## src/rtl/round_sequencer_if.sv

```systemverilog
// Signal bundle between the round sequencer and its surroundings: user inputs,
// the draw-logic handshake, and the score/status outputs.
interface round_sequencer_if;
   logic       soft_clear;
   logic       confirm;
   logic [2:0] choice;
   logic       draw_done;
   logic       draw_start;
   logic [3:0] scenario;
   logic [1:0] round_winner;
   logic [3:0] player1;
   logic [3:0] player2;
   logic [2:0] phase;
   logic       match_over;

   modport master (
      output soft_clear, confirm, choice, draw_done,
      input  draw_start, scenario, round_winner, player1, player2, phase, match_over
   );

   modport slave (
      input  soft_clear, confirm, choice, draw_done,
      output draw_start, scenario, round_winner, player1, player2, phase, match_over
   );
endinterface

```

## src/rtl/round_sequencer.sv

```systemverilog
// Match sequencer for the cat/dog/chicken game: latches both players' choices,
// resolves the round, hands the scenario to the draw logic and keeps score.
module round_sequencer #(
   parameter int WIN_SCORE   = 5,
   parameter int HOLD_CYCLES = 50_000_000,
   parameter int HOLD_W      = 26
) (
   input  logic               clk,
   input  logic               resetn,
   round_sequencer_if.slave   bus
);

   typedef enum logic [2:0] {
      P1_WAIT   = 3'd0,
      P2_WAIT   = 3'd1,
      RESOLVE   = 3'd2,
      DRAW      = 3'd3,
      SCORE     = 3'd4,
      HOLD      = 3'd5,
      GAME_OVER = 3'd6
   } state_e;

   localparam logic [3:0]        WIN_Q  = 4'(WIN_SCORE);
   localparam logic [HOLD_W-1:0] HOLD_Q = HOLD_W'(HOLD_CYCLES);

   state_e            state_q;
   logic              confirm_q;
   logic              conf_edge_q;
   logic [1:0]        p1_q;
   logic [1:0]        p2_q;
   logic [HOLD_W-1:0] hold_q;
   logic [3:0]        scenario_q;
   logic [1:0]        round_winner_q;
   logic              draw_start_q;
   logic [3:0]        player1_q;
   logic [3:0]        player2_q;
   logic              match_over_q;

   logic [3:0]        scenario_d;
   logic [1:0]        round_winner_d;

   // Anything that is not exactly one-hot counts as cat.
   function automatic logic [1:0] choice_idx(input logic [2:0] c);
      case (c)
         3'b010:  return 2'd1;
         3'b100:  return 2'd2;
         default: return 2'd0;
      endcase
   endfunction

   // NOTE: every variable written in always_comb gets a default first so no latch is inferred.
   always_comb begin
      scenario_d     = ({2'b00, p1_q} * 4'd3) + {2'b00, p2_q};
      round_winner_d = 2'b10;
      if (p1_q == p2_q) begin
         round_winner_d = 2'b11;
      end else begin
         case ({p1_q, p2_q})
            {2'd1, 2'd0},
            {2'd0, 2'd2},
            {2'd2, 2'd1}: round_winner_d = 2'b01;
            default:      round_winner_d = 2'b10;
         endcase
      end
   end

   // NOTE: sequential state uses non-blocking assignments only, so every register sees pre-edge values.
   always_ff @(posedge clk or negedge resetn) begin
      if (!resetn) begin
         state_q        <= P1_WAIT;
         // A confirm key held through reset must be released before it counts.
         confirm_q      <= 1'b1;
         conf_edge_q    <= 1'b0;
         p1_q           <= 2'd0;
         p2_q           <= 2'd0;
         hold_q         <= '0;
         scenario_q     <= 4'd0;
         round_winner_q <= 2'b00;
         draw_start_q   <= 1'b0;
         player1_q      <= 4'd0;
         player2_q      <= 4'd0;
         match_over_q   <= 1'b0;
      end else begin
         confirm_q    <= bus.confirm;
         conf_edge_q  <= bus.confirm & ~confirm_q;
         draw_start_q <= 1'b0;

         if (bus.soft_clear) begin
            state_q        <= P1_WAIT;
            hold_q         <= '0;
            round_winner_q <= 2'b00;
            player1_q      <= 4'd0;
            player2_q      <= 4'd0;
            match_over_q   <= 1'b0;
         end else begin
            case (state_q)
               P1_WAIT: if (conf_edge_q) begin
                  p1_q    <= choice_idx(bus.choice);
                  state_q <= P2_WAIT;
               end
               P2_WAIT: if (conf_edge_q) begin
                  p2_q    <= choice_idx(bus.choice);
                  state_q <= RESOLVE;
               end
               RESOLVE: begin
                  scenario_q     <= scenario_d;
                  round_winner_q <= round_winner_d;
                  draw_start_q   <= 1'b1;
                  state_q        <= DRAW;
               end
               // The first DRAW cycle is the draw_start cycle, so a coincident draw_done is taken.
               DRAW: if (bus.draw_done) state_q <= SCORE;
               SCORE: begin
                  if (round_winner_q == 2'b01 && player1_q < WIN_Q) player1_q <= player1_q + 4'd1;
                  if (round_winner_q == 2'b10 && player2_q < WIN_Q) player2_q <= player2_q + 4'd1;
                  hold_q  <= HOLD_Q;
                  state_q <= HOLD;
               end
               HOLD: begin
                  if (hold_q <= HOLD_W'(1)) begin
                     hold_q <= '0;
                     if (player1_q == WIN_Q || player2_q == WIN_Q) begin
                        match_over_q <= 1'b1;
                        state_q      <= GAME_OVER;
                     end else begin
                        round_winner_q <= 2'b00;
                        state_q        <= P1_WAIT;
                     end
                  end else begin
                     hold_q <= hold_q - HOLD_W'(1);
                  end
               end
               GAME_OVER: if (conf_edge_q) begin
                  player1_q      <= 4'd0;
                  player2_q      <= 4'd0;
                  round_winner_q <= 2'b00;
                  match_over_q   <= 1'b0;
                  state_q        <= P1_WAIT;
               end
               default: state_q <= P1_WAIT;
            endcase
         end
      end
   end

   assign bus.draw_start   = draw_start_q;
   assign bus.scenario     = scenario_q;
   assign bus.round_winner = round_winner_q;
   assign bus.player1      = player1_q;
   assign bus.player2      = player2_q;
   assign bus.phase        = state_q;
   assign bus.match_over   = match_over_q;

endmodule
```

## src/flat_wrapper.sv

```systemverilog
// flat-port wrapper written by rule: the top's interface ports become plain ports
module round_sequencer_flat 
#(
   parameter int WIN_SCORE   = 5,
   parameter int HOLD_CYCLES = 50_000_000,
   parameter int HOLD_W      = 26
)
  (clk, resetn, bus_soft_clear, bus_confirm, bus_choice, bus_draw_done, bus_draw_start, bus_scenario, bus_round_winner, bus_player1, bus_player2, bus_phase, bus_match_over);
  round_sequencer_if bus_i ();
  input  logic clk;
  input  logic resetn;
  input wire logic [$bits(bus_i.soft_clear)-1:0] bus_soft_clear;
  input wire logic [$bits(bus_i.confirm)-1:0] bus_confirm;
  input wire logic [$bits(bus_i.choice)-1:0] bus_choice;
  input wire logic [$bits(bus_i.draw_done)-1:0] bus_draw_done;
  output wire logic [$bits(bus_i.draw_start)-1:0] bus_draw_start;
  output wire logic [$bits(bus_i.scenario)-1:0] bus_scenario;
  output wire logic [$bits(bus_i.round_winner)-1:0] bus_round_winner;
  output wire logic [$bits(bus_i.player1)-1:0] bus_player1;
  output wire logic [$bits(bus_i.player2)-1:0] bus_player2;
  output wire logic [$bits(bus_i.phase)-1:0] bus_phase;
  output wire logic [$bits(bus_i.match_over)-1:0] bus_match_over;
  assign bus_i.soft_clear = bus_soft_clear;
  assign bus_i.confirm = bus_confirm;
  assign bus_i.choice = bus_choice;
  assign bus_i.draw_done = bus_draw_done;
  assign bus_draw_start = bus_i.draw_start;
  assign bus_scenario = bus_i.scenario;
  assign bus_round_winner = bus_i.round_winner;
  assign bus_player1 = bus_i.player1;
  assign bus_player2 = bus_i.player2;
  assign bus_phase = bus_i.phase;
  assign bus_match_over = bus_i.match_over;
  round_sequencer #(.WIN_SCORE(WIN_SCORE), .HOLD_CYCLES(HOLD_CYCLES), .HOLD_W(HOLD_W)) u_core (.clk(clk), .resetn(resetn), .bus(bus_i));
endmodule
```

## config.mk

```make
export PLATFORM = ihp-sg13g2
export DESIGN_NAME = round_sequencer_flat
export DESIGN_NICKNAME = d
export VERILOG_FILES = /design/src/rtl/round_sequencer_if.sv /design/src/rtl/round_sequencer.sv /design/src/flat_wrapper.sv
export SDC_FILE = /design/constraint.sdc
export NUM_CORES = 1
export LEC_CHECK = 0
export BUFFER_PORTS_ARGS = -buffer_cell sg13g2_buf_2
export CORE_MARGIN = 35
export CORE_UTILIZATION = 54
export DETAILED_ROUTE_END_ITERATION = 16
export GPL_ROUTABILITY_DRIVEN = 1
export GPL_TIMING_DRIVEN = 0
export PLACE_DENSITY = 0.79
export SLEW_MARGIN = 20
export SYNTH_ARGS = -nofsm -noshare
export SYNTH_HDL_FRONTEND = slang
export SYNTH_SLANG_ARGS = --single-unit
```

## constraint.sdc

```tcl
create_clock -name clk -period 1.21 [get_ports clk]
set_input_delay 0.1815 -clock clk [delete_from_list [all_inputs] [get_ports clk]]
set_output_delay 0.1815 -clock clk [all_outputs]
set_load 0.03 [all_outputs]
```

==> results_tabular.tex, run 1 <==
\begin{tabular}{lr}
\hline
Metric & Value \\
\hline
\multicolumn{2}{l}{\textbf{Clock network}} \\
Worst-path clk slew & 50 ps \\
Clock sinks & 51 \\
Root buffer cell & buf\_4 \\
Clock tree from TritonCTS & built \\
Clock latency reported for the late side of the worst-skew pair & 240 ps \\
H-tree lvl count & 3 \\
Total clock buffers created by CTS & 9 \\
Maximum clock insertion buffer count & 2 \\
\multicolumn{2}{l}{\textbf{Place}} \\
Gp weighted congestion & a little under 0.5 \\
Dpl hpwl & 7580 um \\
Port Buffers & 25 \\
Placed instance area & 5580 um\^{}2 \\
\multicolumn{2}{l}{\textbf{Die}} \\
IO Pins & 27 \\
Die extent in y & 168 um \\
Horizontal extent of the die & 168 um \\
Starting utilization of the core area & 56.2\% \\
CORE AREA & 9210 um\^{}2 \\
Total Die Area & 28,200 um\^{}2 \\
\# rows & 25 \\
Number of tap cells inserted & 0 \\
\multicolumn{2}{l}{\textbf{Timing}} \\
Final setup slack of the worst path & -65.8 ps \\
RSZ-0062 raised after global routing & yes \\
Max-slew headroom & between 80\% and 90\% \\
Final Cycle Share & 105\% \\
Final setup violating endpoints & 12 \\
Max-slew violations & 0 \\
Maximum clock frequency & 784 MHz \\
Number of failing hold endpoints at the final stage & 0 \\
Measured slew at the worst slew-check pin & 253 ps \\
Tmin final & 1280 ps \\
Pins over their fanout limit & 0 \\
Post-Route Skew & 5.23 ps \\
TNS Setup & -371 ps \\
\multicolumn{2}{l}{\textbf{Route}} \\
Antenna violation net count after detailed routing & 0 \\
Routed via count divided by cell count & 6.58 \\
Routed wl Metal4 & 591 um \\
Number of violations reported at the end of detailed-routing iteration 0 & 291 \\
Router iterations before antenna repair & 4 \\
Metal2 Wirelength & $\sim$5800 um \\
Wire length after detailed routing & 11,200 um \\
Detailed-route DRC error count & 0 \\
Wire length on Metal3 & 4760 um \\
Routed wire length per instance & 26.1 um \\
Via count & 2,824 \\
\multicolumn{2}{l}{\textbf{Setup path}} \\
Data arrival time of the critical path & 1370 ps \\
Kind of critical path & flip-flop to flip-flop \\
Crit path max-delay family & simple AND/OR/NAND/NOR gates \\
Max Fanout on Critical Path & 5 \\
Critical Path Slowest Stage Cell & nor4\_2 \\
Critical path buffers and inverters & 2 \\
Required time of the critical path & roughly 1300 ps \\
Maximum single-stage delay on the critical path & roughly 240 ps \\
Worst-path cell chain & buf\_1 > nor3\_2 > nand2\_2 > buf\_2 > nor4\_2 > nand3\_1 > a221oi\_1 \\
Crit path launch type & flip-flop \\
Critical path capture point type & flip-flop \\
\multicolumn{2}{l}{\textbf{Pwr}} \\
Max IR drop VDD & 11.2 mV \\
Total leakage power & 217 nW \\
Post-layout power & 4.44 mW \\
Total power divided by cell area & 695 nW/um\^{}2 \\
\multicolumn{2}{l}{\textbf{Logic synthesis}} \\
Synthesis Warnings & 1 \\
Ranking of synthesized cells by area & dfrbpq\_1 48\%, nor2\_1 5.6\%, o21ai\_1 5.3\% \\
Number of distinct library cells after synthesis & 33 \\
Combined area of all synthesized cells & a little over 5000 um\^{}2 \\
Syn Nets & 333 \\
Leading area contributor after synthesis & dfrbpq\_1 \\
Mapped Avg Cell Area & 15.9 um\^{}2 \\
Top flip-flop cell by instance count after synthesis & dfrbpq\_1 \\
Number of synthesized register bits & 51 \\
Gate count after technology mapping & 325 \\
Cell with the most instances after synthesis & dfrbpq\_1 \\
Seq/Total Area, Yosys & 48.3\% \\
Top cell type's share of synthesized area & 48.3\% \\
Most frequent cells after synthesis & 51 x dfrbpq\_1, 40 x nor2\_1, 30 x o21ai\_1 \\
\multicolumn{2}{l}{\textbf{Global routing}} \\
Total global routing overflow & 0 \\
All-layer global routing usage & 4.98\% \\
Via count of the first global-routing pass & between 2,000 and 3,000 \\
Wire length of the first global-routing pass & 16,400 um \\
Maximum number of pins on one net before global-route repair & 9 \\
Antenna violations before repair & 0 \\
\multicolumn{2}{l}{\textbf{Cells and area}} \\
Net count, final & between 400 and 500 \\
Antenna diode instance count & 0 \\
Post-Layout Inst Area & 6390 um\^{}2 \\
Area delta synth->final & 23.4\% \\
Share of layout cells above drive strength 1 & 27.7\% \\
Layout Utilization & 69.4\% \\
\multicolumn{2}{l}{\textbf{Status}} \\
Status & finished with violations \\
Failing checks & setup timing \\
\multicolumn{2}{l}{\textbf{Run}} \\
\# Max-Cap Violations & 0 \\
\multicolumn{2}{l}{\textbf{Worst hold path}} \\
Min-Delay Path Class & input pin to flip-flop \\
\hline
\end{tabular}
## layout by cell type, fill, tap and decap left out, types with 2 or more instances in the layout
cell / n
buf_1: 54
buf_2: 41
dfrbpq_1: 33
nor2_1: 30
o21ai_1: 30
inv_1: 25
dfrbpq_2: 18
buf_4: 17
nand2_1: 17
a21oi_1: 16
nor3_1: 15
nor4_2: 14
xnor2_1: 14
nor2_2: 10
nand3_1: 8
nor2b_1: 7
a21o_1: 7
nand2b_1: 7
a221oi_1: 7
nand4_1: 6
mux2_1: 6
or2_1: 6
nor4_1: 6
nor3_2: 5
a22oi_1: 5
a21oi_2: 4
buf_8: 3
and2_1: 3
nand3b_1: 3
nor2b_2: 2
nand2_2: 2
## worst paths after layout
path | startpoint | end | slack, ps | cells past startpoint
max in group asynchronous | resetn | u_core.bus.scenario[3] | 370 | 4
worst max register to register | u_core.hold_q[4] | u_core.hold_q[15] | -70 | 7
worst max-delay path | u_core.hold_q[4] | u_core.hold_q[15] | -70 | 7
min in group asynchronous | resetn | u_core.hold_q[24] | 400 | 3
worst min-delay path | bus_confirm | u_core.confirm_q | 60 | 2
worst min register to register | u_core.confirm_q | u_core.conf_edge_q | 260 | 1
## sequential cells by signal, summed over array words and instances (netlist names)
| signal | cells |
|---|---|
| u_core.confirm_q | 1 |
| u_core.bus.match_over | 1 |
| u_core.bus.draw_start | 1 |
| u_core.p2_q | 2 |
| u_core.conf_edge_q | 1 |
| u_core.bus.scenario | 4 |
| u_core.bus.player2 | 4 |
| u_core.bus.player1 | 4 |
| u_core.bus.phase | 3 |
| u_core.bus.round_winner | 2 |
| u_core.hold_q | 26 |
| u_core.p1_q | 2 |
## worst register-to-register path, stage delays in order (launching register included)
cell      delay, ps
dfrbpq_2        210
buf_1            80
nor3_2          150
nand2_2          90
buf_2           100
nor4_2          240
nand3_1         130
a221oi_1        140
## final cells by class
class,count,area (um^2)
Multi-Input combinational cell,237,2590
Sequential cell,51,2530
Buffer,15,174
Clock inverter,5,27.2
Clock buffer,9,131
Timing Repair Buffer,92,822
Fill cell,422,2820
Inverter,20,109
## report_power, final
part	switching, mW	total [mW]	internal [mW]
Clock	0.380	0.667	0.287
Sequential	0.150	2.75	2.60
Combinational	0.571	1.02	0.448
Total	1.10	4.44	3.33
## kinds of logic (layout without fill, tap and decap cells)
logic type,count (synthesis),after routing,synth area share [%]
flops,51,51,48.3
compound gates,69,69,13.5
xor+xnor,15,15,4.21
simple gates,147,147,26.7
mux,6,6,2.10
buf+inv,37,141,5.19
## layer usage
layer	GRT usage, %	vias to the layer above	share of wire [%]
Metal1	-	1391	-
Metal2	12.9	1301	52
Metal3	7.56	126	42
Metal4	0	6	5.3
Metal5	0	-	0.18
## metrics by stage
| stage | hold WS, ps | cells | worst slack [ps] |
|---|---|---|---|
| floorplan | 232 | 325 | 57.3 |
| global placement | 254 | 350 | -229 |
| detailed placement | 258 | 374 | -313 |
| CTS | 45.5 | 410 | 0.367 |
| global route | 27.9 | 429 | -137 |
| finish | 55.2 | 429 | -65.8 |
## what timing repair did
item / 4_1_cts / 5_1_grt
endpoints found under the setup margin: 36 / 43
gates resized for setup: 37 / 37
hold buffers: 0 / 0
pin swaps: 14 / 25
setup buffers: 26 / 19
Note: power is estimated with default switching activity, not from simulation.
==> run 2, diff against run 1 <==
Settings changed: ABC_AREA from default to 1, CORE_UTILIZATION 54 to 53, PLACE_DENSITY 0.79 to 0.83.
==> results_tabular.tex, run 2 <==
\begin{tabular}{lr}
\hline
Metric & Value \\
\hline
\multicolumn{2}{l}{\textbf{Die}} \\
IO Pins & 27 (unchanged) \\
CORE AREA & 8800 um\^{}2 (was 9210 um\^{}2) \\
Number of tap cells inserted & 0 (unchanged) \\
Starting utilization of the core area & 57.0\% (was 56.2\%) \\
Die extent in y & 167 um (was 168 um) \\
Horizontal extent of the die & 167 um (was 168 um) \\
Total Die Area & 28,000 um\^{}2 (was 28,200 um\^{}2) \\
\# rows & 24 (was 25) \\
\multicolumn{2}{l}{\textbf{Route}} \\
Detailed-route DRC error count & 0 (unchanged) \\
Antenna violation net count after detailed routing & 0 (unchanged) \\
Routed wl Metal4 & 700 um (was 591 um) \\
Routed wire length per instance & 22.5 um (was 26.1 um) \\
Routed via count divided by cell count & 6.03 (was 6.58) \\
Via count & 2,725 (was 2,824) \\
Wire length on Metal3 & 4130 um (was 4760 um) \\
Router iterations before antenna repair & 4 (unchanged) \\
Number of violations reported at the end of detailed-routing iteration 0 & 263 (was 291) \\
Wire length after detailed routing & 10,200 um (was 11,200 um) \\
Metal2 Wirelength & 5330 um (was 5820 um) \\
\multicolumn{2}{l}{\textbf{Place}} \\
Gp weighted congestion & 0.494 (was 0.482) \\
Placed instance area & 5350 um\^{}2 (was 5580 um\^{}2) \\
Dpl hpwl & 6760 um (was 7580 um) \\
Worst setup timing slack at the placement stage & -264 ps (was -313 ps) \\
Port Buffers & 25 (unchanged) \\
\multicolumn{2}{l}{\textbf{Logic synthesis}} \\
Seq/Total Area, Yosys & 49.9\% (was 48.3\%) \\
Gate count after technology mapping & 347 (was 325) \\
Top flip-flop cell by instance count after synthesis & dfrbpq\_1 (unchanged) \\
Top cell type's share of synthesized area & 49.9\% (was 48.3\%) \\
Syn Nets & 355 (was 333) \\
Combined area of all synthesized cells & 5010 um\^{}2 (was 5170 um\^{}2) \\
Most frequent cells after synthesis & 51 x dfrbpq\_1, 51 x nand2\_1, 49 x inv\_1 (was 51 x dfrbpq\_1, 40 x nor2\_1, 30 x o21ai\_1) \\
Number of synthesized register bits & 51 (unchanged) \\
Mapped Avg Cell Area & 14.4 um\^{}2 (was 15.9 um\^{}2) \\
Synthesis Warnings & 1 (unchanged) \\
Number of distinct library cells after synthesis & 28 (was 33) \\
Ranking of synthesized cells by area & dfrbpq\_1 50\%, nand2\_1 7.4\%, nor2\_1 5.9\% (was dfrbpq\_1 48\%, nor2\_1 5.6\%, o21ai\_1 5.3\%) \\
Leading area contributor after synthesis & dfrbpq\_1 (unchanged) \\
\multicolumn{2}{l}{\textbf{Setup path}} \\
Critical path capture point type & flip-flop (unchanged) \\
Max Fanout on Critical Path & 5 (unchanged) \\
Required time of the critical path & 1310 ps (about the same) \\
Data arrival time of the critical path & 1380 ps (was 1370 ps) \\
Crit path launch type & flip-flop (unchanged) \\
Kind of critical path & flip-flop to flip-flop (unchanged) \\
Critical path origin & u\_core.hold\_q[2] (was u\_core.hold\_q[4]) \\
Startpoint of the worst register-to-register path & u\_core.hold\_q[2] (was u\_core.hold\_q[4]) \\
\multicolumn{2}{l}{\textbf{Cells and area}} \\
Most used cells in the layout excluding fill and tap cells & 61 x buf\_1, 51 x inv\_1, 42 x nand2\_1, 34 x nor2\_1, 34 x dfrbpq\_1 (was 54 x buf\_1, 41 x buf\_2, 33 x dfrbpq\_1, 30 x nor2\_1, 30 x o21ai\_1) \\
Number of flip-flops under the largest register name & 26 (unchanged) \\
Share of layout cells above drive strength 1 & 24.8\% (was 27.7\%) \\
Most frequent standard cell in the layout excluding fill and tap cells & buf\_1 (unchanged) \\
Post-Layout Inst Area & 6160 um\^{}2 (was 6390 um\^{}2) \\
Area delta synth->final & 22.9\% (was 23.4\%) \\
Antenna diode instance count & 0 (unchanged) \\
Biggest register & u\_core.hold\_q (unchanged) \\
Net count, final & 455 (was 434) \\
Fillers & 426 (was 422) \\
\multicolumn{2}{l}{\textbf{Clock network}} \\
Clock tree from TritonCTS & built (unchanged) \\
Clock latency reported for the late side of the worst-skew pair & 230 ps (was 240 ps) \\
Hold-fix buffer count after cts & 0 (unchanged) \\
H-tree lvl count & 3 (unchanged) \\
Total clock buffers created by CTS & 9 (unchanged) \\
Clock sinks & 51 (unchanged) \\
Maximum clock insertion buffer count & 2 (unchanged) \\
Root buffer cell & buf\_4 (unchanged) \\
Worst-path clk slew & 50 ps (about the same) \\
\multicolumn{2}{l}{\textbf{Timing}} \\
Post-Route Hold Slack & 62.5 ps (was 55.2 ps) \\
Maximum clock frequency & 784 MHz (about the same) \\
Tmin final & 1280 ps (about the same) \\
Max-slew violations & 0 (unchanged) \\
Final Cycle Share & 105\% (about the same) \\
Max-slew headroom & 90.0\% (was 89.9\%) \\
Measured slew at the worst slew-check pin & 250 ps (was 253 ps) \\
Final setup slack of the worst path & -65.8 ps (about the same) \\
Post-Route Skew & 8.87 ps (was 5.23 ps) \\
Number of failing hold endpoints at the final stage & 0 (unchanged) \\
Pins over their fanout limit & 0 (unchanged) \\
RSZ-0062 raised after global routing & yes (unchanged) \\
Final setup violating endpoints & 12 (unchanged) \\
\multicolumn{2}{l}{\textbf{Pwr}} \\
Pint & 4.04 mW (was 3.33 mW) \\
Sequential share of power & 54.7\% (was 62.0\%) \\
Clock share of power & 11.6\% (was 15.0\%) \\
Max IR drop VDD & 7.32 mV (was 11.2 mV) \\
Total power divided by cell area & 953 nW/um\^{}2 (was 695 nW/um\^{}2) \\
Combinational share of power & 33.8\% (was 23.0\%) \\
Total leakage power & 200 nW (was 217 nW) \\
Switching power summed over all nets & 1.83 mW (was 1.10 mW) \\
Sw Share & 31.1\% (was 24.8\%) \\
\multicolumn{2}{l}{\textbf{Global routing}} \\
All-layer global routing usage & 4.57\% (was 4.98\%) \\
Via count of the first global-routing pass & 2,480 (was 2,577) \\
Maximum number of pins on one net before global-route repair & 9 (unchanged) \\
Wire length of the first global-routing pass & 15,200 um (was 16,400 um) \\
Total global routing overflow & 0 (unchanged) \\
Antenna violations before repair & 0 (unchanged) \\
\multicolumn{2}{l}{\textbf{Run}} \\
\# Max-Cap Violations & 0 (unchanged) \\
\multicolumn{2}{l}{\textbf{Status}} \\
Status & finished with violations (unchanged) \\
Failing checks & setup timing (unchanged) \\
\multicolumn{2}{l}{\textbf{Worst hold path}} \\
Min-Delay Path Class & input pin to flip-flop (unchanged) \\
Origin of the worst min-delay path & bus\_confirm (unchanged) \\
\hline
\end{tabular}
==> run 2: cell count changes after synthesis, sizes merged, moves of 8 or more <==
cell	before	now
xnor2	14	5
nor4	20	5
nor2	40	48
nand3	8	22
buf	17	8
nand2	19	57
inv	20	52
==> run 2: worst max-delay path, stage by stage (launching register included) <==
cell	delay, ps
dfrbpq_2	200
nor2_2	80
nand2_2	80
nor2_2	80
nand3_1	90
buf_4	90
nor3_2	160
buf_2	150
xnor2_1	90
nand2_1	60
a22oi_1	70
==> run 2: final cells by class <==
type                       count  area [um^2]  share of cell area (%)
clock buffer                  11          145                    2.36
multi-input combinational    236         2260                    36.7
inverter                      52          298                    4.83
buffer                         8          118                    1.91
clock inverter                 5         27.2                   0.442
sequential                    51         2530                    41.1
timing repair buffer          89          784                    12.7
==> run 2: power groups by stage <==
| stage | combinational (mW) | sequential, mW | clock, mW |
|---|---|---|---|
| 2_1_floorplan | 0.979 | 3.36 | 0 |
| 3_3_place_gp | 1.56 | 3.20 | 0 |
| 3_5_place_dp | 1.62 | 3.21 | 0 |
| 4_1_cts | 1.79 | 3.20 | 0.695 |
| 5_1_grt | 2.18 | 3.25 | 0.758 |
| 6_report | 1.98 | 3.21 | 0.679 |
==> run 2: layer usage <==
layer | vias to the layer above | part of all wire, % | GRT usage, %
Metal4 | 0 | 6.9 | 0
Metal1 | 1378 | - | -
Metal5 | - | 0 | 0
Metal3 | 134 | 41 | 6.99
Metal2 | 1213 | 52 | 11.7
==> run 2: final timing paths <==
path | endpoint | slack [ps] | cells after the start
hold reg to reg | u_core.conf_edge_q | 260 | 2
hold / removal | u_core.confirm_q | 60 | 2
setup / recovery | u_core.hold_q[20] | -70 | 10
max in group asynchronous | u_core.bus.player1[2] | 350 | 4
min in group asynchronous | u_core.hold_q[8] | 500 | 3
setup reg to reg | u_core.hold_q[20] | -70 | 10
==> run 2: timing repair <==
| item | 4_1_cts | 5_1_grt |
|---|---|---|
| setup endpoints to repair | 38 | 36 |
| resized for setup | 30 | 29 |
| cloned | 0 | 0 |
| pin swaps | 16 | 20 |
| setup buffers | 28 | 24 |
==> run 2: through the flow <==
stage | util, % | power [mW] | setup TNS, ps | cells
after floorplan | - | 4.33 | -15.4 | 347
after global placement | 59.6 | 4.76 | -2720 | 372
after detailed placement | 60.8 | 4.83 | -5980 | 386
after CTS | 66.3 | 5.68 | -6.57 | 430
after global routing | 70.0 | 6.18 | -2190 | 452
final | 70.0 | 5.87 | -387 | 452
==> run 2: cells by family (layout without fill, tap and decap cells) <==
group           Yosys count  after routing  synth area share (%)
simple gates            166            166                  28.2
xor+xnor                 10             10                  2.90
compound gates           60             60                  11.4
flops                    51             51                  49.9
buf+inv                  60            165                  7.64
==> run 3, diff against run 2 <==
Settings changed: CELL_PAD_IN_SITES_DETAIL_PLACEMENT from default to 0, CELL_PAD_IN_SITES_GLOBAL_PLACEMENT from default to 1, CORE_UTILIZATION 53 to 42, PLACE_DENSITY 0.83 to 0.84.
==> results_tabular.tex, run 3 (synthesized netlist as in run 2, its figures left out) <==
\begin{tabular}{lr}
\hline
Metric & Value \\
\hline
\multicolumn{2}{l}{\textbf{Status}} \\
Status & finished with violations (unchanged) \\
Failing checks & setup timing (unchanged) \\
\multicolumn{2}{l}{\textbf{Route}} \\
Routed wire length per instance & 23.3 um (was 22.5 um) \\
Metal2 Wirelength & 5930 um (was 5330 um) \\
Wire length on Metal3 & 4360 um (was 4130 um) \\
Routed wl Metal4 & 405 um (was 700 um) \\
Detailed-route DRC error count & 0 (unchanged) \\
Router iterations before antenna repair & 4 (unchanged) \\
Routed via count divided by cell count & 5.96 (was 6.03) \\
Number of violations reported at the end of detailed-routing iteration 0 & 103 (was 263) \\
Via count & 2,728 (was 2,725) \\
Wire length after detailed routing & 10,700 um (was 10,200 um) \\
Antenna violation net count after detailed routing & 0 (unchanged) \\
\multicolumn{2}{l}{\textbf{Global routing}} \\
Total global routing overflow & 0 (unchanged) \\
Maximum number of pins on one net before global-route repair & 9 (unchanged) \\
All-layer global routing usage & 4.28\% (was 4.57\%) \\
Wire length of the first global-routing pass & 15,800 um (was 15,200 um) \\
Via count of the first global-routing pass & 2,539 (was 2,480) \\
Antenna violations before repair & 0 (unchanged) \\
\multicolumn{2}{l}{\textbf{Setup path}} \\
Critical Path Slowest Stage Cell & dfrbpq\_2 (unchanged) \\
Data arrival time of the critical path & 1390 ps (was 1380 ps) \\
Most common cell on crit path & nor2\_2 (unchanged) \\
Worst-path cell chain & nor2\_2 > nand2\_2 > nor2\_2 > nand3\_1 > buf\_4 > buf\_8 > nor2\_2 > nand3\_1 > a21oi\_1 > nand2b\_1 > a21oi\_1 (was nor2\_2 > nand2\_2 > nor2\_2 > nand3\_1 > buf\_4 > nor3\_2 > buf\_2 > xnor2\_1 > nand2\_1 > a22oi\_1) \\
Critical path buffers and inverters & 2 (unchanged) \\
Startpoint of the worst register-to-register path & u\_core.hold\_q[4] (was u\_core.hold\_q[2]) \\
Critical path origin & u\_core.hold\_q[4] (was u\_core.hold\_q[2]) \\
Max Fanout on Critical Path & 5 (unchanged) \\
Crit path max-delay family & simple AND/OR/NAND/NOR gates (unchanged) \\
Maximum single-stage delay on the critical path & 200 ps (about the same) \\
Required time of the critical path & 1330 ps (was 1310 ps) \\
Critical path capture point type & flip-flop (unchanged) \\
Crit path launch type & flip-flop (unchanged) \\
Kind of critical path & flip-flop to flip-flop (unchanged) \\
\multicolumn{2}{l}{\textbf{Timing}} \\
Final Cycle Share & 105\% (about the same) \\
Final setup slack of the worst path & -57.9 ps (was -65.8 ps) \\
Number of failing hold endpoints at the final stage & 0 (unchanged) \\
Post-Route Skew & 11.6 ps (was 8.87 ps) \\
Tmin final & 1270 ps (was 1280 ps) \\
Pins over their fanout limit & 0 (unchanged) \\
Final setup violating endpoints & 15 (was 12) \\
Measured slew at the worst slew-check pin & 278 ps (was 250 ps) \\
RSZ-0062 raised after global routing & yes (unchanged) \\
Max-slew violations & 0 (unchanged) \\
Post-Route Hold Slack & 56.1 ps (was 62.5 ps) \\
Maximum clock frequency & 789 MHz (was 784 MHz) \\
Max-slew headroom & 88.9\% (was 90.0\%) \\
\multicolumn{2}{l}{\textbf{Pwr}} \\
Max IR drop VDD & 13.2 mV (was 7.32 mV) \\
Total power divided by cell area & 944 nW/um\^{}2 (was 953 nW/um\^{}2) \\
Total leakage power & 358 nW (was 200 nW) \\
\multicolumn{2}{l}{\textbf{Run}} \\
\# Max-Cap Violations & 0 (unchanged) \\
\multicolumn{2}{l}{\textbf{Cells and area}} \\
Most frequent standard cell in the layout excluding fill and tap cells & buf\_1 (unchanged) \\
Most used cells in the layout excluding fill and tap cells & 62 x buf\_1, 49 x inv\_1, 38 x nand2\_1, 31 x nor2\_1 (was 61 x buf\_1, 51 x inv\_1, 42 x nand2\_1, 34 x nor2\_1, 34 x dfrbpq\_1) \\
Number of flip-flops under the largest register name & 26 (unchanged) \\
Share of layout cells above drive strength 1 & 29.7\% (was 24.8\%) \\
Area delta synth->final & 25.7\% (was 22.9\%) \\
Post-Layout Inst Area & 6300 um\^{}2 (was 6160 um\^{}2) \\
Net count, final & 461 (was 455) \\
Antenna diode instance count & 0 (unchanged) \\
Biggest register & u\_core.hold\_q (unchanged) \\
Layout Utilization & 54.6\% (was 70.0\%) \\
\multicolumn{2}{l}{\textbf{Place}} \\
Dpl hpwl & 7060 um (was 6760 um) \\
Port Buffers & 25 (unchanged) \\
Placed instance area & 5350 um\^{}2 (unchanged) \\
Gp weighted congestion & 0.500 (was 0.494) \\
\multicolumn{2}{l}{\textbf{Clock network}} \\
Clock tree from TritonCTS & built (unchanged) \\
H-tree lvl count & 3 (unchanged) \\
Root buffer cell & buf\_4 (unchanged) \\
Clock sinks & 51 (unchanged) \\
Clock latency reported for the late side of the worst-skew pair & 240 ps (was 230 ps) \\
Worst-path clk slew & 50 ps (about the same) \\
Maximum clock insertion buffer count & 2 (unchanged) \\
Total clock buffers created by CTS & 9 (unchanged) \\
\multicolumn{2}{l}{\textbf{Die}} \\
CORE AREA & 11,500 um\^{}2 (was 8800 um\^{}2) \\
Starting utilization of the core area & 43.5\% (was 57.0\%) \\
Total Die Area & 32,100 um\^{}2 (was 28,000 um\^{}2) \\
Horizontal extent of the die & 179 um (was 167 um) \\
IO Pins & 27 (unchanged) \\
Number of tap cells inserted & 0 (unchanged) \\
\# rows & 28 (was 24) \\
Die extent in y & 179 um (was 167 um) \\
\multicolumn{2}{l}{\textbf{Worst hold path}} \\
Min-Delay Path Class & input pin to flip-flop (unchanged) \\
Origin of the worst min-delay path & bus\_confirm (unchanged) \\
\hline
\end{tabular}
run 3: layout make-up:
| class | count | area, um^2 |
|---|---|---|
| fill | 670 | 5230 |
| clock buffer | 11 | 145 |
| timing repair buffer | 95 | 873 |
| sequential | 51 | 2540 |
| inverter | 52 | 298 |
| clock inverter | 5 | 27.2 |
| buffer | 8 | 109 |
| multi-input combinational | 236 | 2310 |
run 3: path summary, 6_finish.rpt:
| kind | endpoint | slack (ps) | depth (start not counted) |
|---|---|---|---|
| setup / recovery | u_core.hold_q[19] | -60 | 11 |
| hold / removal | u_core.confirm_q | 60 | 2 |
| setup reg to reg | u_core.hold_q[19] | -60 | 11 |
| hold reg to reg | u_core.conf_edge_q | 260 | 2 |
| max in group asynchronous | u_core.p1_q[0] | 310 | 4 |
| min in group asynchronous | u_core.hold_q[17] | 310 | 2 |
run 3: power by group:
group	total, mW	switching (mW)	internal, mW
clock	0.704	0.398	0.306
sequential	3.21	0.254	2.95
combinational	2.04	1.21	0.827
run 3: per-layer routing:
layer / GRT usage, % / share of wire, % / up-vias
Metal1: - / - / 1399
Metal2: 11.0 / 55 / 1246
Metal3: 6.63 / 41 / 83
Metal4: 0 / 3.8 / 0
Metal5: 0 / 0 / -
run 3: what timing repair did:
action / in CTS / in global routing
hold buffers: 0 / 0
setup buffers: 32 / 26
gates resized for setup: 33 / 43
pin swaps: 16 / 21
hold endpoints to repair: 0 / 0
endpoints found under the setup margin: 40 / 33
run 3: stage by stage:
| stage | std cells | setup WS (ps) | setup TNS [ps] | power, mW |
|---|---|---|---|---|
| after global routing | 458 | -132 | -2210 | 6.28 |
| final | 458 | -57.9 | -323 | 5.95 |
| after global placement | 372 | -239 | -5050 | 4.78 |
| after detailed placement | 386 | -395 | -8950 | 4.83 |
| after floorplan | 347 | -15.4 | -15.4 | 4.33 |
| after CTS | 434 | -22.8 | -69.2 | 5.70 |
